===== src/rtl/mant_add_arbiter_if.sv =====
// Request/response bundle between the two mantissa requesters and the shared-adder arbiter.
interface mant_add_arbiter_if;
  logic [1:0]  req_valid;
  logic [1:0]  req_ready;
  logic [1:0]  req_wide;
  logic [47:0] req0_a;
  logic [47:0] req0_b;
  logic [47:0] req1_a;
  logic [47:0] req1_b;
  logic [1:0]  rsp_valid;
  logic [1:0]  rsp_ready;
  logic [47:0] rsp0_sum;
  logic [47:0] rsp1_sum;

  modport master (
    output req_valid, req_wide, req0_a, req0_b, req1_a, req1_b, rsp_ready,
    input  req_ready, rsp_valid, rsp0_sum, rsp1_sum
  );

  modport slave (
    input  req_valid, req_wide, req0_a, req0_b, req1_a, req1_b, rsp_ready,
    output req_ready, rsp_valid, rsp0_sum, rsp1_sum
  );
endinterface


===== src/rtl/mant_add_arbiter.sv =====
// Shares one split-capable 48-bit mantissa adder between two requesters, packing two
// narrow adds into one adder cycle when possible.
module mant_add_arbiter #(
  parameter int W_NAR = 19,
  parameter int W_CNT = 16
) (
  input  logic             clk,
  input  logic             rst,
  mant_add_arbiter_if.slave bus,
  output logic [W_CNT-1:0] pair_cnt
);
  localparam int W_FULL = 48;
  localparam int W_RES  = W_NAR + 1;
  localparam int HI_LSB = W_FULL - 1 - W_NAR;
  localparam int GAP    = HI_LSB - W_NAR;

  logic [1:0]        busy;
  logic [1:0]        rsp_valid_r;
  logic              rr;
  logic              iss_valid;
  logic              iss_ct;
  logic              iss_wide;
  logic [1:0]        iss_owner;
  logic [W_FULL-1:0] iss_a, iss_b;
  logic [W_FULL-1:0] rsp0_r, rsp1_r;

  logic [1:0]        e, acc, drain;
  logic              pair, gnt;
  logic [W_FULL-1:0] op0_a, op0_b, op1_a, op1_b, nxt_a, nxt_b;

  // Adder view: internal bit k sits on adder port bit k+8.
  logic [55:8]       add_a, add_b, add_out;
  logic [20:0]       seg_lo;
  logic [27:0]       seg_hi;
  logic [W_FULL-1:0] sum_lo, sum_hi;

  function automatic logic [W_FULL-1:0] zext_nar(input logic [W_NAR-1:0] x);
    return {{(W_FULL-W_NAR){1'b0}}, x};
  endfunction

  always_comb begin
    // NOTE: every always_comb output gets a default first so no path can infer a latch.
    acc   = 2'b00;
    nxt_a = '0;
    nxt_b = '0;
    e     = bus.req_valid & ~busy;
    pair  = (&e) & ~(|bus.req_wide);
    gnt   = e[rr] ? rr : ~rr;
    drain = rsp_valid_r & bus.rsp_ready;
    op0_a = bus.req_wide[0] ? bus.req0_a : zext_nar(bus.req0_a[W_NAR-1:0]);
    op0_b = bus.req_wide[0] ? bus.req0_b : zext_nar(bus.req0_b[W_NAR-1:0]);
    op1_a = bus.req_wide[1] ? bus.req1_a : zext_nar(bus.req1_a[W_NAR-1:0]);
    op1_b = bus.req_wide[1] ? bus.req1_b : zext_nar(bus.req1_b[W_NAR-1:0]);
    if (pair) begin
      acc   = 2'b11;
      nxt_a = {1'b0, bus.req1_a[W_NAR-1:0], {GAP{1'b0}}, bus.req0_a[W_NAR-1:0]};
      nxt_b = {1'b0, bus.req1_b[W_NAR-1:0], {GAP{1'b0}}, bus.req0_b[W_NAR-1:0]};
    end else if (|e) begin
      acc   = gnt ? 2'b10 : 2'b01;
      nxt_a = gnt ? op1_a : op0_a;
      nxt_b = gnt ? op1_b : op0_b;
    end
  end

  // Split mode cuts the carry from segment [27:8] into [55:28].
  assign add_a   = iss_a;
  assign add_b   = iss_b;
  assign seg_lo  = {1'b0, add_a[27:8]} + {1'b0, add_b[27:8]};
  assign seg_hi  = add_a[55:28] + add_b[55:28] + {27'b0, seg_lo[20] & ~iss_ct};
  assign add_out = {seg_hi, seg_lo[19:0]};
  assign sum_lo  = {{(W_FULL-W_RES){1'b0}}, add_out[8 +: W_RES]};
  assign sum_hi  = {{(W_FULL-W_RES){1'b0}}, add_out[HI_LSB+8 +: W_RES]};

  always_ff @(posedge clk or posedge rst) begin
    if (rst) begin
      busy        <= 2'b00;
      rr          <= 1'b0;
      iss_valid   <= 1'b0;
      iss_ct      <= 1'b0;
      iss_wide    <= 1'b0;
      iss_owner   <= 2'b00;
      iss_a       <= '0;
      iss_b       <= '0;
      rsp_valid_r <= 2'b00;
      rsp0_r      <= '0;
      rsp1_r      <= '0;
      pair_cnt    <= '0;
    end else begin
      // NOTE: non-blocking updates so every register samples pre-edge values.
      busy      <= (busy | acc) & ~drain;
      iss_valid <= |acc;
      if (|acc) begin
        iss_a     <= nxt_a;
        iss_b     <= nxt_b;
        iss_ct    <= pair;
        iss_wide  <= pair ? 1'b0 : bus.req_wide[gnt];
        iss_owner <= acc;
      end
      if (pair && !(&pair_cnt))
        pair_cnt <= pair_cnt + {{(W_CNT-1){1'b0}}, 1'b1};
      if ((|acc) && !pair)
        rr <= ~gnt;
      rsp_valid_r <= (rsp_valid_r & ~drain) | (iss_valid ? iss_owner : 2'b00);
      if (iss_valid && iss_owner[0])
        rsp0_r <= iss_wide ? add_out : sum_lo;
      if (iss_valid && iss_owner[1])
        rsp1_r <= iss_ct ? sum_hi : (iss_wide ? add_out : sum_lo);
    end
  end

  assign bus.req_ready = ~busy;
  assign bus.rsp_valid = rsp_valid_r;
  assign bus.rsp0_sum  = rsp0_r;
  assign bus.rsp1_sum  = rsp1_r;
endmodule


===== src/flat_wrapper.sv =====
// flat-port wrapper written by rule: the top's interface ports become plain ports
module mant_add_arbiter_flat 
#(
  parameter int W_NAR = 19,
  parameter int W_CNT = 16
)
  (clk, rst, pair_cnt, bus_req_valid, bus_req_wide, bus_req0_a, bus_req0_b, bus_req1_a, bus_req1_b, bus_rsp_ready, bus_req_ready, bus_rsp_valid, bus_rsp0_sum, bus_rsp1_sum);
  mant_add_arbiter_if bus_i ();
  input  logic clk;
  input  logic rst;
  output logic [W_CNT-1:0] pair_cnt;
  input wire logic [$bits(bus_i.req_valid)-1:0] bus_req_valid;
  input wire logic [$bits(bus_i.req_wide)-1:0] bus_req_wide;
  input wire logic [$bits(bus_i.req0_a)-1:0] bus_req0_a;
  input wire logic [$bits(bus_i.req0_b)-1:0] bus_req0_b;
  input wire logic [$bits(bus_i.req1_a)-1:0] bus_req1_a;
  input wire logic [$bits(bus_i.req1_b)-1:0] bus_req1_b;
  input wire logic [$bits(bus_i.rsp_ready)-1:0] bus_rsp_ready;
  output wire logic [$bits(bus_i.req_ready)-1:0] bus_req_ready;
  output wire logic [$bits(bus_i.rsp_valid)-1:0] bus_rsp_valid;
  output wire logic [$bits(bus_i.rsp0_sum)-1:0] bus_rsp0_sum;
  output wire logic [$bits(bus_i.rsp1_sum)-1:0] bus_rsp1_sum;
  assign bus_i.req_valid = bus_req_valid;
  assign bus_i.req_wide = bus_req_wide;
  assign bus_i.req0_a = bus_req0_a;
  assign bus_i.req0_b = bus_req0_b;
  assign bus_i.req1_a = bus_req1_a;
  assign bus_i.req1_b = bus_req1_b;
  assign bus_i.rsp_ready = bus_rsp_ready;
  assign bus_req_ready = bus_i.req_ready;
  assign bus_rsp_valid = bus_i.rsp_valid;
  assign bus_rsp0_sum = bus_i.rsp0_sum;
  assign bus_rsp1_sum = bus_i.rsp1_sum;
  mant_add_arbiter #(.W_NAR(W_NAR), .W_CNT(W_CNT)) u_core (.clk(clk), .rst(rst), .bus(bus_i), .pair_cnt(pair_cnt));
endmodule

===== config.mk =====
export PLATFORM = ihp-sg13g2
export DESIGN_NAME = mant_add_arbiter_flat
export DESIGN_NICKNAME = d
export VERILOG_FILES = /design/src/rtl/mant_add_arbiter_if.sv /design/src/rtl/mant_add_arbiter.sv /design/src/flat_wrapper.sv
export SDC_FILE = /design/constraint.sdc
export NUM_CORES = 1
export LEC_CHECK = 0
export BUFFER_PORTS_ARGS = -buffer_cell sg13g2_buf_2
export CORE_ASPECT_RATIO = 1.5
export CORE_MARGIN = 30
export CORE_UTILIZATION = 45
export DETAILED_ROUTE_END_ITERATION = 8
export PLACE_DENSITY = 0.76
export SYNTH_ARGS = -nofsm -noshare
export SYNTH_HDL_FRONTEND = slang
export SYNTH_SLANG_ARGS = --single-unit

===== constraint.sdc =====
create_clock -name clk -period 4.8 [get_ports clk]
set_input_delay 0.96 -clock clk [delete_from_list [all_inputs] [get_ports clk]]
set_output_delay 0.96 -clock clk [all_outputs]
set_load 0.02 [all_outputs]

===== ihp-sg13g2_excerpts/config.mk =====
# Excerpt of ihp-sg13g2/config.mk
# A value set with ?= is a default, which the design's own settings replace.
export DONT_USE_CELLS += \
sg13g2_lgcp_1 \
sg13g2_sighold \
sg13g2_slgcp_1 \
sg13g2_dfrbp_2
export CORE_MARGIN ?= 17.5
export PLACE_DENSITY ?= 0.65
export MIN_ROUTING_LAYER    ?= Metal2
export MAX_ROUTING_LAYER    ?= Metal5

===== ihp-sg13g2_excerpts/tech.lef =====
# Excerpt of ihp-sg13g2/lef/sg13g2_tech.lef
LAYER Metal1
  TYPE ROUTING ;
  DIRECTION HORIZONTAL ;
  PITCH 0.42 ;
  WIDTH 0.16 ;
END Metal1
LAYER Metal2
  TYPE ROUTING ;
  DIRECTION VERTICAL ;
  PITCH 0.48 ;
  WIDTH 0.20 ;
END Metal2
LAYER Metal3
  TYPE ROUTING ;
  DIRECTION HORIZONTAL ;
  PITCH 0.42 ;
  WIDTH 0.20 ;
END Metal3
LAYER Metal4
  TYPE ROUTING ;
  DIRECTION VERTICAL ;
  PITCH 0.48 ;
  WIDTH 0.20 ;
END Metal4
LAYER Metal5
  TYPE ROUTING ;
  DIRECTION HORIZONTAL ;
  PITCH 0.42 ;
  WIDTH 0.20 ;
END Metal5
# Excerpt of ihp-sg13g2/lef/sg13g2_stdcell.lef
SITE CoreSite
  CLASS CORE ;
  SIZE 0.48 BY 3.78 ;
END CoreSite

===== ihp-sg13g2_excerpts/setRC.tcl =====
# Excerpt of ihp-sg13g2/setRC.tcl
# Resistance in kohm and capacitance in pF, per um of wire. Final timing uses extracted values instead.
set_layer_rc -layer Metal2 -resistance 2.53519E-03 -capacitance 1.69121E-04
set_layer_rc -layer Metal3 -resistance 1.54329E-03 -capacitance 1.82832E-04
set_layer_rc -layer Metal4 -resistance 6.31424E-04 -capacitance 1.66454E-04
set_layer_rc -layer Metal5 -resistance 6.84051E-04 -capacitance 8.57431E-05
set_wire_rc -signal -resistance 2.07259E-03 -capacitance 1.73072E-04
set_wire_rc -clock -resistance 2.48603E-03 -capacitance 1.44812E-04

===== ihp-sg13g2_excerpts/cells.lib =====
/* Excerpt of the cell library that the flow read, with its values unchanged. Cells: for some kinds
   of gate, the type with the most total area after synthesis (run 1). Some cells of the worst setup
   path after layout (run 1) are included. Delay tables are given for some arcs of that path, cut to
   the rows and columns near its slews and loads. Where several tables fit an arc's edges, the
   slowest sets its delay; tables that set no delay on this path are left out. Everything else is
   left out. */
/* ihp-sg13g2/lib/sg13g2_stdcell_typ_1p20V_25C.lib */
library (sg13g2_stdcell_typ_1p20V_25C) {
  delay_model : table_lookup;
  capacitive_load_unit (1,pf);
  leakage_power_unit : "1pW";
  time_unit : "1ns";
  voltage_unit : "1V";
  input_threshold_pct_fall : 50;
  input_threshold_pct_rise : 50;
  nom_temperature : 25;
  nom_voltage : 1.2;
  output_threshold_pct_fall : 50;
  output_threshold_pct_rise : 50;
  slew_lower_threshold_pct_fall : 20;
  slew_lower_threshold_pct_rise : 20;
  slew_upper_threshold_pct_fall : 80;
  slew_upper_threshold_pct_rise : 80;
  operating_conditions (sg13g2_stdcell_typ_1p20V_25C) {
    process : 1;
    temperature : 25;
    voltage : 1.2;
  }
  lu_table_template (TIMING_DELAY_7x7ds1) {
    variable_1 : input_net_transition;
    variable_2 : total_output_net_capacitance;
  }
  cell (sg13g2_a221oi_1) {
    area : 14.5152;
    pin (Y) {
      direction : "output";
      function : "!((A1*A2)+(B1*B2)+C1)";
      timing () {
        related_pin : "A2";
        timing_sense : negative_unate;
        timing_type : combinational;
        when : "(A1 * B1 * !B2 * !C1)";
        cell_rise (TIMING_DELAY_7x7ds1) {
          index_1 ("0.0966, 0.174");
          index_2 ("0.039, 0.0648, 0.108");
          values ( \
            "0.48724, 0.714417, 1.09371", \
            "0.510878, 0.738071, 1.11769" \
          );
        }
      }
    }
    pin (A1) {
      direction : "input";
      capacitance : 0.00296655;
    }
    pin (A2) {
      direction : "input";
      capacitance : 0.00300247;
    }
    pin (B1) {
      direction : "input";
      capacitance : 0.00292453;
    }
    pin (B2) {
      direction : "input";
      capacitance : 0.00302059;
    }
    pin (C1) {
      direction : "input";
      capacitance : 0.0028559;
    }
  }
  cell (sg13g2_a22oi_1) {
    area : 10.8486;
    cell_leakage_power : 138.865;
    pin (Y) {
      direction : "output";
      function : "!((A1*A2)+(B1*B2))";
    }
    pin (A1) {
      direction : "input";
      capacitance : 0.00310361;
    }
    pin (A2) {
      direction : "input";
      capacitance : 0.00309569;
    }
    pin (B1) {
      direction : "input";
      capacitance : 0.00303787;
    }
    pin (B2) {
      direction : "input";
      capacitance : 0.00301539;
    }
  }
  cell (sg13g2_dfrbpq_1) {
    area : 48.9888;
    cell_leakage_power : 510.516;
    pin (Q) {
      direction : "output";
      function : "IQ";
      timing () {
        related_pin : "CLK";
        timing_sense : non_unate;
        timing_type : rising_edge;
        cell_fall (TIMING_DELAY_7x7ds1) {
          index_1 ("0.0186, 0.0966");
          index_2 ("0.001, 0.0234, 0.039");
          values ( \
            "0.154285, 0.209118, 0.243731", \
            "0.191894, 0.246853, 0.281603" \
          );
        }
      }
    }
    pin (CLK) {
      direction : "input";
      capacitance : 0.00276968;
    }
    pin (D) {
      direction : "input";
      capacitance : 0.00141962;
    }
    pin (RESET_B) {
      direction : "input";
      capacitance : 0.00508666;
    }
    ff (IQ,IQN) {
      clear : "RESET_B'";
      clocked_on : "CLK";
      next_state : "D";
    }
  }
  cell (sg13g2_nand2_1) {
    area : 7.2576;
    cell_leakage_power : 81.2456;
    pin (Y) {
      direction : "output";
      function : "!(A*B)";
    }
    pin (A) {
      direction : "input";
      capacitance : 0.00288593;
    }
    pin (B) {
      direction : "input";
      capacitance : 0.00297812;
    }
  }
  cell (sg13g2_nand2_2) {
    area : 10.8864;
    pin (Y) {
      direction : "output";
      function : "!(A*B)";
      timing () {
        related_pin : "A";
        timing_sense : negative_unate;
        timing_type : combinational;
        cell_rise (TIMING_DELAY_7x7ds1) {
          index_1 ("0.0966, 0.174");
          index_2 ("0.001, 0.0468");
          values ( \
            "0.0389719, 0.129352", \
            "0.0479238, 0.162963" \
          );
        }
      }
    }
    pin (A) {
      direction : "input";
      capacitance : 0.00559162;
    }
    pin (B) {
      direction : "input";
      capacitance : 0.00571313;
    }
  }
  cell (sg13g2_o21ai_1) {
    area : 9.072;
    pin (Y) {
      direction : "output";
      function : "!((A1+A2)*B1)";
      timing () {
        related_pin : "A2";
        timing_sense : negative_unate;
        timing_type : combinational;
        cell_rise (TIMING_DELAY_7x7ds1) {
          index_1 ("0.0186, 0.0966, 0.174");
          index_2 ("0.001, 0.0234");
          values ( \
            "0.0584838, 0.216364", \
            "0.0878974, 0.251992", \
            "0.108542, 0.286795" \
          );
        }
      }
    }
    pin (A1) {
      direction : "input";
      capacitance : 0.00337155;
    }
    pin (A2) {
      direction : "input";
      capacitance : 0.0033406;
    }
    pin (B1) {
      direction : "input";
      capacitance : 0.00320963;
    }
  }
  cell (sg13g2_or2_1) {
    area : 9.072;
    pin (X) {
      direction : "output";
      function : "(A+B)";
      timing () {
        related_pin : "A";
        timing_sense : positive_unate;
        timing_type : combinational;
        cell_fall (TIMING_DELAY_7x7ds1) {
          index_1 ("0.0186, 0.0966");
          index_2 ("0.001, 0.0234, 0.039");
          values ( \
            "0.0927283, 0.157376, 0.193404", \
            "0.122088, 0.187558, 0.223618" \
          );
        }
      }
    }
    pin (A) {
      direction : "input";
      capacitance : 0.00246875;
    }
    pin (B) {
      direction : "input";
      capacitance : 0.00229712;
    }
  }
  cell (sg13g2_xor2_1) {
    area : 14.5152;
    pin (X) {
      direction : "output";
      function : "(A^B)";
      timing () {
        related_pin : "B";
        timing_sense : positive_unate;
        timing_type : combinational;
        when : "!A";
        cell_fall (TIMING_DELAY_7x7ds1) {
          index_1 ("0.0186, 0.0966, 0.174, 0.3294");
          index_2 ("0.001, 0.0234");
          values ( \
            "0.0809645, 0.141876", \
            "0.112178, 0.174534", \
            "0.133433, 0.197358", \
            "0.163567, 0.230612" \
          );
        }
      }
    }
    pin (A) {
      direction : "input";
      capacitance : 0.00574527;
    }
    pin (B) {
      direction : "input";
      capacitance : 0.00513561;
    }
  }
}

======== Cells and area after synthesis (run 1), for the excerpt's cell types ========
instances and area
  cell              count  area of all instances (um^2)
  dfrbpq_1          218    10679.6
  nand2_1           234    1698.3
  a22oi_1           149    1616.4
  o21ai_1           167    1515.0
  xor2_1            45     653.2
  a221oi_1          20     290.3
  or2_1             16     145.2
  nand2_2           2      21.8
  other types (24)  560    5194.6
  total             1411   21814.3

======== Worst setup path after layout (run 1), arc by arc ========
Loads are pin plus wire capacitance. Wire resistance can move a delay away from a plain table lookup.
start of the path
  path kind ............................... register to register
  launch clock arrival .................... 0.3002 ns
arcs
  cell      timing arc  transitions   input wire delay (ns)  slew at the input (ns)  output load (pF)  cell delay (ns)  arrival at the output (ns)
  dfrbpq_1  CLK to Q    rise to fall  0.0000                 0.0266                  0.0193            0.2028           0.5030
  or2_1     A to X      fall to fall  0.0002                 0.0669                  0.0076            0.1302           0.6335
  a221oi_1  B2 to Y     fall to rise  0.0000                 0.0406                  0.0214            0.2973           0.9308
  o21ai_1   A1 to Y     rise to fall  0.0004                 0.3216                  0.0164            0.2074           1.1386
  nand2_2   A to Y      fall to rise  0.0002                 0.1478                  0.0273            0.1059           1.2447
  a221oi_1  B2 to Y     rise to fall  0.0003                 0.0873                  0.0280            0.1961           1.4411
  o21ai_1   A1 to Y     fall to rise  0.0005                 0.2174                  0.0385            0.4032           1.8448
  a221oi_1  B2 to Y     rise to fall  0.0007                 0.4041                  0.0080            0.1857           2.0312
  a221oi_1  A2 to Y     fall to rise  0.0001                 0.1306                  0.0419            0.5230           2.5542
  o21ai_1   A1 to Y     rise to fall  0.0006                 0.5703                  0.0126            0.2247           2.7795
  xor2_1    B to X      fall to fall  0.0001                 0.1576                  0.0116            0.1589           2.9384
  o21ai_1   A2 to Y     fall to rise  0.0002                 0.1077                  0.0056            0.1250           3.0636
end of the path
  arrival ................................. 3.0636 ns
  data required time ...................... 4.9638 ns
  setup slack ............................. 1.9002 ns

==> run summary, run 1 <==
Clk pin slew, worst setup/hold paths -> 0.03 ns
Worst-Margin Slew -> 0.570 ns
Vias -> 11.5k
Worst min-delay path class -> reg -> reg
Final setup viols -> 0
CP peak stage delay -> 0.52 ns
Die extent in x -> 240 µm
Fillcell total -> 2730
Initial DRC count -> 759
Headroom to the max-slew limit -> 77.3%
Vias per inst -> 6.46
Wl on Metal2 -> 30900 µm
Sequential share of power -> 43.3%
Worst-path maximum fanout -> 8
Most used cells in the layout excluding fill and tap cells -> buf_2 (315), nand2_1 (234), dfrbpq_1 (218)
Period utilization -> 60.4%
CTS sink cnt -> 218
Remaining DRCs -> 0
Max Used Layer -> Metal5
Critical path, cell by cell -> or2_1, a221oi_1, o21ai_1, nand2_2, a221oi_1, o21ai_1, a221oi_1, a221oi_1, o21ai_1, xor2_1, o21ai_1
First-pass GRT wire length -> 87600 µm
Synthesized cell area -> 21800 µm²
Worst path required time -> 4.96 ns
Critical Path Sink Type -> flip-flop
Leakage Power -> 1520 nW
Vias in the first global route -> 11.5k
# diodes -> 0
Fmax -> 345 MHz
TAP cells -> 0
Max stage delay cell, worst path -> a221oi_1
Ports -> 316
P_sw -> 3.35 mW
DR pass1 iterations -> 5
Max capacitance violation total -> 0
Ys Warns -> 1
Largest area contributor in the netlist -> dfrbpq_1
Starting Density -> 45.3%
Post-CTS Repair Setup Buffers -> 0
Critical path launch point type -> flip-flop
Total gr overflow -> 0
FP Rows -> 71
CTS tree -> built
Area growth from synthesis to layout -> 20.2%
Syn nets -> 1611
Register bit total from synthesis -> 218
Dpl cell area -> 24800 µm²
RSZ-0062 raised after global routing -> false
Metal4 Routed Length -> 2310 µm
PD cells -> 352 nW/µm²
Library cells used by synthesis -> 32
Clock Tree Buf Depth -> 3
DRT antenna net count -> 0
Outcome -> completed
Largest net degree at the start of global routing -> 9
CTS resizes -> 0
Non-Filler Instances -> 1784
Post-synthesis sequential area ratio -> 49.0%
Htree depth -> 2
Total routed wirelength -> 61200 µm
Nets@finish -> 1985
Die H -> 330 µm
Global placer's final weighted congestion -> 0.585
Hold buffer count at CTS -> 0
Total CTS buffers -> 33
Most common cell after layout, fill and taps aside -> buf_2
Mean area per synthesized cell -> 15.5 µm²
Final hold violations -> 0
P_int -> 5.87 mW
# port buffers -> 315
Cell area after layout -> 26200 µm²
Most used flip-flop cell after synthesis -> dfrbpq_1
Post-DP HPWL -> 51300 µm
Tmin final -> 2.90 ns
Clock network power share -> 16.0%
Worst vdd ir -> 10100 µV
Clock skew -> 0.00746 ns
Crit Path Class -> reg -> reg
Share of the synthesized area in the top cell type -> 49.0%
Gr usage total -> 9.86%
Setup tns final -> 0 ns
Switch share -> 36.3%
Metal3 WL post-DR -> 28000 µm
Core Region -> 48200 µm²
WL/cell -> 34.3 µm
Die Area -> 79100 µm²
Fin. max-slew vios -> 0
Gate count of the mapped netlist -> 1411
Final core occ -> 54.4%
Pins over their fanout limit -> 0
DP Cell Count -> 1750
Share of cells above drive strength 1 -> 20.0%
Clk Latency, worst-skew pair -> 0.31 ns
Initial antenna violation count -> 0
WP data arrival -> 3.06 ns
Combinational share of power -> 40.8%
Root Buffer -> buf_8
Synth area leaders -> dfrbpq_1 (49%), nand2_1 (7.8%), a22oi_1 (7.4%)
cell type report:
class | instances | area [µm²] | area share (%)
inverter | 75 | 410 | 1.56
multi-input combinational | 1018 | 9950 | 37.9
timing repair buffer | 439 | 3760 | 14.3
sequential | 218 | 10700 | 40.7
clock buffer | 34 | 1430 | 5.46
cells in the mapped netlist (all sizes together) (22+ instances only):
cell      n
nand2   236
dfrbpq  218
o21ai   167
a22oi   149
buf      99
a21oi    86
nor2     80
inv      75
xnor2    60
xor2     45
nand3    25
and2     24
nor3     22
worst max-delay path, delay by kind of cell, from the launching register on:
| kind | cells | cell delay, ns |
|---|---|---|
| AOI/OAI and AO/OA | 8 | 2.16 |
| xor gates and xnor gates | 1 | 0.16 |
| DFF | 1 | 0.20 |
| and+or+nand+nor | 2 | 0.24 |
layer usage:
metal   GRT usage (%)  vias to the layer above
Metal5              0                        -
Metal4          0.364                        4
Metal3           16.0                      319
Metal2           24.0                     5364
Metal1              -                     5834
registers in the layout (all words and copies together) (netlist names):
name                  cells
u_core.add_a             48
u_core.add_b             48
u_core.bus.rsp0_sum      48
u_core.bus.rsp1_sum      48
u_core.bus.rsp_valid      2
u_core.busy               2
u_core.iss_ct             1
u_core.iss_owner          2
u_core.iss_valid          1
u_core.iss_wide           1
u_core.pair_cnt          16
u_core.rr                 1
kinds of logic after synthesis:
kind of cell,after synthesis,share of synthesized area [%]
xor+xnor,105,6.99
mux,14,1.16
flops,218,49.0
buf+inv,175,5.46
compound gates,442,20.4
simple gates,457,17.0
metrics by stage:
step | setup WS [ns] | power (mW) | hold WS, ns
detailed placement | 1.88 | 7.77 | 0.275
floorplan | 1.76 | 6.46 | 0.270
global route | 1.64 | 9.76 | 0.298
finish | 1.90 | 9.23 | 0.282
global placement | 1.99 | 7.65 | 0.271
CTS | 1.96 | 9.24 | 0.283
power groups by stage:
stage | Clock (mW) | Combinational (mW) | Sequential [mW]
4_1_cts | 1.48 | 3.78 | 3.99
3_5_place_dp | 0 | 3.76 | 4.00
6_report | 1.47 | 3.76 | 3.99
5_1_grt | 1.54 | 4.16 | 4.06
3_3_place_gp | 0 | 3.68 | 3.97
2_1_floorplan | 0 | 2.43 | 4.03
worst paths after layout:
kind,startpoint,to,slack [ns],cells after the start
max,u_core.add_b[9]$_DFFE_PP0P_,u_core.bus.rsp0_sum[45]$_DFFE_PP0P_,1.90,11
min,u_core.bus.rsp1_sum[40]$_DFFE_PP0P_,u_core.bus.rsp1_sum[40]$_DFFE_PP0P_,0.28,2
max reg2reg,u_core.add_b[9]$_DFFE_PP0P_,u_core.bus.rsp0_sum[45]$_DFFE_PP0P_,1.90,11
min reg2reg,u_core.bus.rsp1_sum[40]$_DFFE_PP0P_,u_core.bus.rsp1_sum[40]$_DFFE_PP0P_,0.28,2
max in group asynchronous,rst,u_core.add_b[50]$_DFFE_PP0P_,2.65,7
min in group asynchronous,rst,u_core.add_a[37]$_DFFE_PP0P_,0.93,2
(Power assumes the default switching activity.)
==> run 2, diff against run 1 <==
==> constraint.sdc (replaced) <==
create_clock -name clk -period 2.5 [get_ports clk]
set_input_delay 0.5 -clock clk [delete_from_list [all_inputs] [get_ports clk]]
set_output_delay 0.5 -clock clk [all_outputs]
set_load 0.02 [all_outputs]
==> run 2 against run 1 <==
  * Cell count grew 1.2%
  * Hold slack worse by 0.0040 ns
  * Combinational power is 95% higher
  * Clock power up 93%
  * Register-to-register slack worse by 1.8 ns
  * Largest power group unchanged
==> run summary, run 2 (same netlist as run 1, synthesis figures left out) <==
Wl on Metal2 -> 29500 µm (was 30900 µm)
Gr usage total -> 9.91% (was 9.86%)
Largest net degree at the start of global routing -> 9 (unchanged)
Die extent in x -> 240 µm (unchanged)
Worst r2r src -> u_core.add_a[26]$_DFFE_PP0P_ (was u_core.add_b[9]$_DFFE_PP0P_)
Total CTS buffers -> 33 (unchanged)
Share of cells above drive strength 1 -> 20.4% (was 20.0%)
WHS Endpoint -> u_core.bus.rsp0_sum[1]$_DFFE_PP0P_ (was u_core.bus.rsp1_sum[40]$_DFFE_PP0P_)
Crit Path Class -> reg -> reg (unchanged)
Htree depth -> 2 (unchanged)
Worst min-delay path class -> reg -> reg (unchanged)
Root Buffer -> buf_8 (unchanged)
Worst-path maximum fanout -> 6 (was 8)
Total routed wirelength -> 61500 µm (was 61200 µm)
HP Start -> u_core.bus.rsp0_sum[1]$_DFFE_PP0P_ (was u_core.bus.rsp1_sum[40]$_DFFE_PP0P_)
Outcome -> completed (unchanged)
Vias in the first global route -> 11.5k (about the same)
Tmin final -> 2.35 ns (was 2.90 ns)
Setup tns final -> 0 ns (unchanged)
Most used cells in the layout excluding fill and tap cells -> buf_2 (323), nand2_1 (234), dfrbpq_1 (218) (was buf_2 (315), nand2_1 (234), dfrbpq_1 (218))
Critical path, cell by cell -> xnor2_1, or4_1, nor4_2, a22oi_1, a221oi_1, o21ai_1, buf_2, a221oi_1, buf_1, nand3_1, o21ai_1, or3_1, nand4_1 (was or2_1, a221oi_1, o21ai_1, nand2_2, a221oi_1, o21ai_1, a221oi_1, a221oi_1, o21ai_1, xor2_1, o21ai_1)
P_sw -> 6.46 mW (was 3.35 mW)
Critical Path Sink Type -> flip-flop (unchanged)
Total gr overflow -> 0 (unchanged)
Initial DRC count -> 645 (was 759)
Ports -> 316 (unchanged)
Period utilization -> 94.0% (was 60.4%)
Initial antenna violation count -> 0 (unchanged)
Combinational share of power -> 41.1% (was 40.8%)
Critical path launch point type -> flip-flop (unchanged)
Final setup viols -> 0 (unchanged)
Buf/Inv on CP -> 2 (was 0)
Remaining DRCs -> 0 (unchanged)
Worst vdd ir -> 7770 µV (was 10100 µV)
Clock skew -> 0.0126 ns (was 0.00746 ns)
DR pass1 iterations -> 5 (unchanged)
Clk Latency, worst-skew pair -> 0.31 ns (about the same)
Starting Density -> 45.3% (unchanged)
# port buffers -> 315 (unchanged)
Most common cell after layout, fill and taps aside -> buf_2 (unchanged)
Fin. max-slew vios -> 0 (unchanged)
Post-DP HPWL -> 51900 µm (was 51300 µm)
CP peak stage delay -> 0.28 ns (was 0.52 ns)
WP data arrival -> 2.52 ns (was 3.06 ns)
Clock Tree Buf Depth -> 3 (unchanged)
Pins over their fanout limit -> 0 (unchanged)
Worst reg2reg path depth -> 13 (was 11)
Core Region -> 48200 µm² (unchanged)
Metal3 WL post-DR -> 28300 µm (was 28000 µm)
Cell area after layout -> 26400 µm² (was 26200 µm²)
Vias per inst -> 6.44 (was 6.46)
WL/cell -> 34.0 µm (was 34.3 µm)
P_int -> 11.4 mW (was 5.87 mW)
PD cells -> 675 nW/µm² (was 352 nW/µm²)
Headroom to the max-slew limit -> 79.4% (was 77.3%)
WHS Path Cells -> 2 (unchanged)
Nets@finish -> 2006 (was 1985)
First-pass GRT wire length -> 87700 µm (was 87600 µm)
CP top delay family -> compound AO/OA/AOI/OAI gates (unchanged)
TAP cells -> 0 (unchanged)
Hold buffer count at CTS -> 0 (unchanged)
Fillcell total -> 2711 (was 2730)
FF-to-FF setup slack -> 0.15 ns (was 1.90 ns)
CTS sink cnt -> 218 (unchanged)
Max capacitance violation total -> 0 (unchanged)
Fmax -> 426 MHz (was 345 MHz)
RR Endpoint -> u_core.bus.rsp1_sum[18]$_DFFE_PP0P_ (was u_core.bus.rsp0_sum[45]$_DFFE_PP0P_)
Metal4 Routed Length -> 3630 µm (was 2310 µm)
Dpl cell area -> 24900 µm² (was 24800 µm²)
FP Rows -> 71 (unchanged)
Clk pin slew, worst setup/hold paths -> 0.03 ns (about the same)
CTS tree -> built (unchanged)
DRT antenna net count -> 0 (unchanged)
Final hold violations -> 0 (unchanged)
Global placer's final weighted congestion -> 0.579 (was 0.585)
Max stage delay cell, worst path -> or4_1 (was a221oi_1)
# diodes -> 0 (unchanged)
Die H -> 330 µm (unchanged)
Area growth from synthesis to layout -> 21.2% (was 20.2%)
Setup WS pre-CTS -> 0.0737 ns (was 1.88 ns)
Leakage Power -> 1510 nW (was 1520 nW)
Switch share -> 36.2% (was 36.3%)
Die Area -> 79100 µm² (unchanged)
Vias -> 11.6k (was 11.5k)
Sequential share of power -> 43.0% (was 43.3%)
Final Power -> 17.8 mW (was 9.23 mW)
Worst path required time -> 2.67 ns (was 4.96 ns)
Clock network power share -> 15.9% (was 16.0%)
Worst-Margin Slew -> 0.516 ns (was 0.570 ns)
Final setup margin -> 0.150 ns (was 1.90 ns)
## run 2: per-layer routing
layer / share of wire (%) / vias up / GRT usage (%)
Metal5: 0.011 / - / 0
Metal4: 5.9 / 4 / 0.872
Metal3: 46 / 387 / 16.0
Metal2: 48 / 5361 / 23.7
Metal1: - / 5872 / -
## run 2: worst max-delay path by stage
stage                            startpoint                             endpoint  slack (ns)  cells past startpoint
2_1_floorplan  u_core.add_b[26]$_DFFE_PP0P_  u_core.bus.rsp1_sum[45]$_DFFE_PP0P_        0.48                     14
3_3_place_gp   u_core.add_b[26]$_DFFE_PP0P_  u_core.bus.rsp1_sum[45]$_DFFE_PP0P_        0.20                     12
3_5_place_dp   u_core.add_a[26]$_DFFE_PP0P_  u_core.bus.rsp1_sum[45]$_DFFE_PP0P_        0.07                     12
4_1_cts        u_core.add_a[26]$_DFFE_PP0P_  u_core.bus.rsp1_sum[45]$_DFFE_PP0P_        0.04                     12
5_1_grt         u_core.add_b[8]$_DFFE_PP0P_  u_core.bus.rsp1_sum[45]$_DFFE_PP0P_       -0.04                     13
6_report       u_core.add_a[26]$_DFFE_PP0P_  u_core.bus.rsp1_sum[18]$_DFFE_PP0P_        0.15                     13
## run 2: what timing repair did
action                                  4_1_cts  5_1_grt
endpoints found under the setup margin        0       19
resized for setup                             0        3
setup buffers                                 0        5
## run 2: worst min-delay path: stages, from the launching register on
cell      delay [ns]
dfrbpq_1        0.17
nand2_1         0.03
o21ai_1         0.04
## run 2: per-stage QoR
stage	hold WS (ns)	cells	utilization (%)
6_report	0.278	1805	54.9
2_1_floorplan	0.270	1411	-
3_5_place_dp	0.275	1766	51.8
4_1_cts	0.283	1800	54.7
5_1_grt	0.292	1805	54.9
3_3_place_gp	0.271	1766	51.8
## run 2: final cells by class
cell class	instances	area (µm²)	area share [%]
repair buffers	460	3960	15.0
inverters	75	414	1.56
clock buffers	34	1430	5.42
flip-flops and latches	218	10700	40.4
multi-input cells	1018	9970	37.7
## run 2: power by group through the flow
stage	clock network, mW	logic (mW)	registers [mW]
after detailed placement	0	7.25	7.70
after global routing	2.95	8.14	7.81
final	2.83	7.33	7.68
after global placement	0	7.09	7.64
after CTS	2.83	7.28	7.67
after floorplan	0	4.66	7.72
